<file path="config.mk">
export PLATFORM = ihp-sg13g2
export DESIGN_NAME = uart_tx
export DESIGN_NICKNAME = d
export VERILOG_FILES = /design/src/rtl/uart_tx_pkg.sv /design/src/rtl/uart_tx.sv
export SDC_FILE = /design/constraint.sdc
export NUM_CORES = 1
export LEC_CHECK = 0
export CORE_AREA = 20 20 88 91
export CTS_CLUSTER_DIAMETER = 200
export DETAILED_ROUTE_END_ITERATION = 10
export DIE_AREA = 0 0 108 111
export DONT_BUFFER_PORTS = 1
export HOLD_SLACK_MARGIN = 0.02
export PLACE_DENSITY = 0.66
export SLEW_MARGIN = 5
export SYNTH_ARGS = -nofsm -noshare
export SYNTH_HDL_FRONTEND = slang
export SYNTH_SLANG_ARGS = --single-unit
</file>
<file path="constraint.sdc">
create_clock -name clk -period 2.6 [get_ports clk]
set_clock_uncertainty 0.15 [all_clocks]
set_input_delay 0 -clock clk [delete_from_list [all_inputs] [get_ports clk]]
set_output_delay 0 -clock clk [all_outputs]
set_load 0.03 [all_outputs]
</file>
<file path="src/rtl/uart_tx_pkg.sv">
// Shared definitions for the UART transmitter: FSM state encoding and line levels.
package uart_tx_pkg;

    typedef enum logic [2:0] {
        IDLE   = 3'd0,
        START  = 3'd1,
        DATA   = 3'd2,
        PARITY = 3'd3,
        STOP   = 3'd4
    } state_e;

    localparam logic TXD_IDLE  = 1'b1;
    localparam logic TXD_START = 1'b0;

endpackage

</file>
<file path="src/rtl/uart_tx.sv">
// UART transmitter with a one-entry holding buffer, advanced by an external baud tick.
// Define UART_TX_PARITY_EN to append an even-parity bit after the data bits.
module uart_tx
    import uart_tx_pkg::*;
#(
    parameter int unsigned DATA_BITS = 8,
    parameter int unsigned STOP_BITS = 1
) (
    input  logic                 clk,
    input  logic                 rst,
    input  logic                 tick,
    input  logic [DATA_BITS-1:0] din,
    input  logic                 din_valid,
    output logic                 din_ready,
    output logic                 txd,
    output logic                 busy
);

    localparam logic [3:0] LAST_BIT = 4'(DATA_BITS);

    state_e               state_q, state_d;
    logic [DATA_BITS-1:0] shift_q, shift_d;
    logic [DATA_BITS-1:0] buf_q, buf_d;
    logic                 buf_full_q, buf_full_d;
    logic [3:0]           bit_cnt_q, bit_cnt_d;
    logic                 stop_cnt_q, stop_cnt_d;
    logic                 txd_q, txd_d;
`ifdef UART_TX_PARITY_EN
    logic                 parity_q, parity_d;
`endif
    logic                 accept;
    logic                 load;

    always_ff @(posedge clk or posedge rst) begin
        if (rst) begin
            state_q    <= IDLE;
            shift_q    <= '0;
            buf_q      <= '0;
            buf_full_q <= 1'b0;
            bit_cnt_q  <= '0;
            stop_cnt_q <= 1'b0;
            txd_q      <= TXD_IDLE;
`ifdef UART_TX_PARITY_EN
            parity_q   <= 1'b0;
`endif
        end else begin
            state_q    <= state_d;
            shift_q    <= shift_d;
            buf_q      <= buf_d;
            buf_full_q <= buf_full_d;
            bit_cnt_q  <= bit_cnt_d;
            stop_cnt_q <= stop_cnt_d;
            txd_q      <= txd_d;
`ifdef UART_TX_PARITY_EN
            parity_q   <= parity_d;
`endif
        end
    end

    always_comb begin
        state_d    = state_q;
        shift_d    = shift_q;
        buf_d      = buf_q;
        buf_full_d = buf_full_q;
        bit_cnt_d  = bit_cnt_q;
        stop_cnt_d = stop_cnt_q;
        txd_d      = txd_q;
`ifdef UART_TX_PARITY_EN
        parity_d   = parity_q;
`endif
        accept     = din_valid && !buf_full_q;
        load       = 1'b0;

        if (tick) begin
            unique case (state_q)
                IDLE: begin
                    if (buf_full_q) begin
                        load = 1'b1;
                    end
                end
                START: begin
                    txd_d     = shift_q[0];
                    shift_d   = shift_q >> 1;
                    bit_cnt_d = 4'd1;
                    state_d   = DATA;
                end
                DATA: begin
                    if (bit_cnt_q < LAST_BIT) begin
                        txd_d     = shift_q[0];
                        shift_d   = shift_q >> 1;
                        bit_cnt_d = bit_cnt_q + 4'd1;
                    end else begin
`ifdef UART_TX_PARITY_EN
                        txd_d   = parity_q;
                        state_d = PARITY;
`else
                        txd_d      = TXD_IDLE;
                        stop_cnt_d = 1'b0;
                        state_d    = STOP;
`endif
                    end
                end
`ifdef UART_TX_PARITY_EN
                PARITY: begin
                    txd_d      = TXD_IDLE;
                    stop_cnt_d = 1'b0;
                    state_d    = STOP;
                end
`endif
                STOP: begin
                    // With two stop bits the first tick only extends the high level.
                    if (STOP_BITS == 2 && !stop_cnt_q) begin
                        stop_cnt_d = 1'b1;
                    end else if (buf_full_q) begin
                        load = 1'b1;
                    end else begin
                        txd_d   = TXD_IDLE;
                        state_d = IDLE;
                    end
                end
                default: begin
                    txd_d   = TXD_IDLE;
                    state_d = IDLE;
                end
            endcase
        end

        if (load) begin
            shift_d    = buf_q;
            buf_full_d = 1'b0;
            txd_d      = TXD_START;
            state_d    = START;
`ifdef UART_TX_PARITY_EN
            parity_d   = ^buf_q;
`endif
        end

        // A load implies the buffer was full, so it never coincides with an accept.
        if (accept) begin
            buf_d      = din;
            buf_full_d = 1'b1;
        end
    end

    always_comb begin
        txd       = txd_q;
        din_ready = !buf_full_q;
        busy      = (state_q != IDLE) || buf_full_q;
    end

endmodule

</file>
* After elaboration in Yosys (flattened, before gate mapping)
Cells that the tools add are included.
** Operators by class
- $add $sub $neg :: 1
- Magnitude comparators :: 1
- Eq/ne operators :: 8
- Multiplexer cells :: 21
- Reductions and logical operators :: 14
** Operators with widths (count)
- 8-bit two-way mux :: 3
- 8-bit case mux with 2 select lines :: 1
- 3-bit two-way mux :: 4
- 3-bit case mux with 4 select lines :: 1
- 1-bit two-way mux :: 9
- 3-bit inequality test, second input constant :: 3
- 3-bit AND reduction :: 3
- 4-bit case mux with 2 select lines :: 1
- 2-bit nonzero test :: 3
- 3-bit nonzero test :: 2
- 4-bit by 1-bit adder with 4-bit output, second input constant :: 1
- 4-bit < comparator, second input constant :: 1
- 4-bit two-way mux :: 1
- 2-bit inequality test, second input constant :: 2
- 1-bit case mux with 4 select lines :: 1
- 4-bit AND reduction :: 1
- 3-bit by 1-bit equality test with 1-bit output, second input constant :: 1
- 3-bit by 2-bit equality test with 1-bit output, second input constant :: 1
- 3-bit equality test, second input constant :: 1
- 3-bit zero test :: 1
- 2-bit OR reduction :: 1
- 1-bit logical AND :: 1
- 1-bit zero test :: 1
- 1-bit logical OR :: 1
** Storage, ports and cells
- Register bits :: 25
- Output and inout port bits :: 3

* Longest topological paths before layout
- Depth after elaboration :: 6
- Gate-level depth with buffers :: 6

* Worst setup path before layout
No wires, ideal clock.
- Path type :: reg-to-reg
- Start :: register state_q[0]
- End :: register shift_q[0]
- Setup time :: 0.123 ns
- Arrival time :: 0.881 ns
- Required time :: 2.327 ns
- Path slack :: 1.446 ns
- Stages on the path, launching flop included :: 6
- Path buffers :: 1
- Cell sequence :: dfrbpq_1 > inv_1 > mux2_1 > o21ai_1 > buf_8 > mux2_2
** On the way
- Cells in the longest elaborated chain, start to end :: 6
- Elaborated cells between the ends (all ways) :: 14
** Ends and longest elaborated chain
- start, declared :: RTL line uart_tx.sv:21 : state_e state_q, state_d;
- start signal, assigned :: RTL line uart_tx.sv:47 : state_q <= state_d;
- 3-bit equality test or 3-bit zero test (tied branches) :: RTL line uart_tx.sv:75 : unique case (state_q)
- 2-bit OR reduction (no source line)
- 1-bit two-way mux
- 1-bit two-way mux :: RTL line uart_tx.sv:74 : if (tick) begin
- 3-bit inequality test (no source line) (tied with other cells)
- 3-bit AND reduction (no source line)
- end signal, assigned :: RTL line uart_tx.sv:48 : shift_q <= shift_d;
- end, declared :: RTL line uart_tx.sv:22 : logic [DATA_BITS-1:0] shift_q, shift_d;
Parallel ways exist; a longest one is shown, timed or not. The select of a mux whose other input is x is not followed.
A chain may end at the register's enable or synchronous reset.

* Worst setup path in the final report
- Start :: register state_q[0]
- End :: register shift_q[6]
Same word-level chain as after synthesis.

==> impl_metrics.env <==
export IMPL_yosysTopAreaCellShare_pct=55.8
export IMPL_wl_per_cell_um=26.0
export IMPL_grt_usage_pct=4.50
export IMPL_synth_compound_area_share_pct=7.94
export IMPL_fmax_mhz=632
export IMPL_rsz0062_at_grt="false"
export IMPL_die_w_um=108
export IMPL_setup_ws_ns=1.02
export IMPL_powerDensity_nw_per_um2=573
export IMPL_cp_data_required_time_ns=2.55
export IMPL_drc=0
export IMPL_core_area_sq_um=4600
export IMPL_worst_path_buf_inv=1
export IMPL_slowest_delay_ns=0.47
export IMPL_vias=831
export IMPL_worstPathMaxFanout=8
export IMPL_routed_wl_um=3450
export IMPL_finalSetupViolCount=0
export IMPL_ys_seq_area_share_pct=55.8
export IMPL_synth_top_cells_by_area="dfrbpq_1, mux2_1, mux2_2"
export IMPL_synth_ff_type="dfrbpq_1"
export IMPL_synth_avg_cell_area_sq_um=21.1
export IMPL_synth_xor_area_share_pct=0
export IMPL_ys_ff_latch=25
export IMPL_start_kind="flop"
export IMPL_io_buffer_count=0
export IMPL_grt_pass1_vias=935
export IMPL_cts_made_buffers=5
export IMPL_finalSetupTns_ns=0
export IMPL_rows=18
export IMPL_synth_distinct_cells=24
export IMPL_clk_latency_ns=0.21
export IMPL_period_needed_ns=1.58
export IMPL_drv_fanout=0
export IMPL_timing_slew_headroom_pct=76.6
export IMPL_synth_comb_area_leader="multiplexers"
export IMPL_antenna_cells=0
export IMPL_area_growth_synth_to_final_pct=16.0
export IMPL_ios=15
export IMPL_yosys_area_share_simple_pct=11.1
export IMPL_overflow=0
export IMPL_path_clk_slew_ns=0.07
export IMPL_post_drt_via_cell_ratio=6.25
export IMPL_initial_core_util_pct=47.6
export IMPL_dr_pass1_iters=4
export IMPL_dp_slack_ns=1.05
export IMPL_crit_path_top_delay_cell="o21ai_1"
export IMPL_cp_top_family="multiplexers"
export IMPL_grt_max_degree=9
export IMPL_place_gp_congestion=0.491
export IMPL_endpoint_kind="flop"
export IMPL_yosysMostFrequentCell="dfrbpq_1"
export IMPL_worstSetupPathType="flop to flop"
export IMPL_outcome="finished clean"
export IMPL_min_path_type="flop to flop"
export IMPL_die_height_um=111
export IMPL_maxSlewViolCount=0
export IMPL_synthMuxAreaShare_pct=19.6
export IMPL_nets=144
export IMPL_taps=0
export IMPL_p_leak_uw=0.144
export IMPL_syn_inst=104
export IMPL_drive_gt1_share_pct=12.0
export IMPL_cts_htree_levels=2
export IMPL_dieArea_sq_um=12000
export IMPL_synth_area_leader_cell="dfrbpq_1"
export IMPL_clock_root_buffer="buf_2"
export IMPL_synth_nets=116
export IMPL_clock_sinks=25
export IMPL_post_dp_hpwl_um=2320
export IMPL_grt_pass1_wl_um=5850
export IMPL_synth_common_cells="dfrbpq_1, mux2_1, inv_1"
export IMPL_maxCapViolCount=0
export IMPL_peakVddDrop_v=0.00278
export IMPL_cts_setup_buffers=0
export IMPL_yosys_warnings=1
export IMPL_worst_pin_slew_ns=0.587
export IMPL_cts_max_path_buffers=2
export IMPL_arrival_ns=1.53
export IMPL_antenna_found_initial=0
export IMPL_antenna_left=0
export IMPL_hold_viol=0
export IMPL_cts_tree="done"
export IMPL_drtIter0Drc=18
export IMPL_cp_cell_sequence="inv_1, mux2_1, o21ai_1, mux2_2"
export IMPL_finalCritPeriodShare_pct=60.9
export IMPL_synthesis_area_sq_um=2190
==> layer usage <==
metal	share of wire (%)	track usage [%]	routed length (um)
Metal5	0	0	0
Metal3	45	6.68	1550
Metal4	1.6	0	55
Metal2	53	12.2	1850
==> sequential cells by signal, indices dropped and copies added (netlist names) <==
name	flops
shift_q	8
buf_q	8
state_q	3
txd	1
buf_full_q	1
bit_cnt_q	4
==> where the power goes <==
part	internal, uW	switching [uW]	total, uW
Combinational	307	191	498
Sequential	764	73.5	838
Clock	42.1	81.9	124
Total	1110	346	1460
==> worst paths after layout <==
| kind | cells past startpoint | slack [ns] | endpoint | startpoint |
|---|---|---|---|---|
| worst max-delay path | 4 | 1.02 | shift_q[6]$_DFFE_PP0P_ | state_q[0]$_DFFE_PP0P_ |
| worst min-delay path | 2 | 0.14 | txd$_DFFE_PP1P_ | txd$_DFFE_PP1P_ |
| worst max register to register | 4 | 1.02 | shift_q[6]$_DFFE_PP0P_ | state_q[0]$_DFFE_PP0P_ |
| worst min register to register | 2 | 0.14 | txd$_DFFE_PP1P_ | txd$_DFFE_PP1P_ |
| max in group asynchronous | 4 | 1.53 | shift_q[6]$_DFFE_PP0P_ | rst |
| min in group asynchronous | 2 | 0.20 | buf_q[3]$_DFFE_PP0P_ | rst |
==> worst reg2reg max path, stage by stage, from the launching register on <==
cell and delay [ns]:
dfrbpq_1 0.25, inv_1 0.13, mux2_1 0.19, o21ai_1 0.47, mux2_2 0.29
==> final cells by class <==
class | count | area (sq um)
clock inverter | 3 | 16.3
sequential | 25 | 1220
timing repair buffer | 24 | 347
multi-input combinational | 65 | 847
clock buffer | 5 | 45.4
fill | 253 | 2060
inverter | 11 | 65.3
==> layout by cell type, fill, tap and decap left out, types with 5 or more instances in the layout <==
cell type	netlist	layout
nand2_1	5	5
a21o_1	6	6
mux2_1	16	16
dlygate4sd3_1	0	19
buf_1	0	5
dfrbpq_1	25	25
inv_1	10	13
buf_2	1	5
mux2_2	7	7
nor2_1	5	5
==> timing repair <==
item | CTS | global route
endpoints found under the hold margin | 19 | 0
resized for setup | 0 | 0
hold buffers | 19 | 0
==> cell families (layout without fill, tap and decap cells) <==
| kind of cell | count (synthesis) | in the layout |
|---|---|---|
| flops | 25 | 25 |
| compound gates | 16 | 16 |
| buf+inv | 14 | 43 |
| simple gates | 26 | 26 |
| mux | 23 | 23 |
==> through the flow <==
stage	std cells	total power, uW	instance area (sq um)	hold slack [ns]	util, %
after detailed placement	106	1260	2170	-0.0683	47.2
after CTS	133	1460	2550	0.145	55.3
after floorplan	104	1210	2190	-0.0762	-
after global routing	133	1540	2550	0.145	55.3
final	133	1460	2550	0.140	55.3
after global placement	106	1240	2170	-0.0720	47.2
Note: power is estimated with default switching activity, not from simulation.
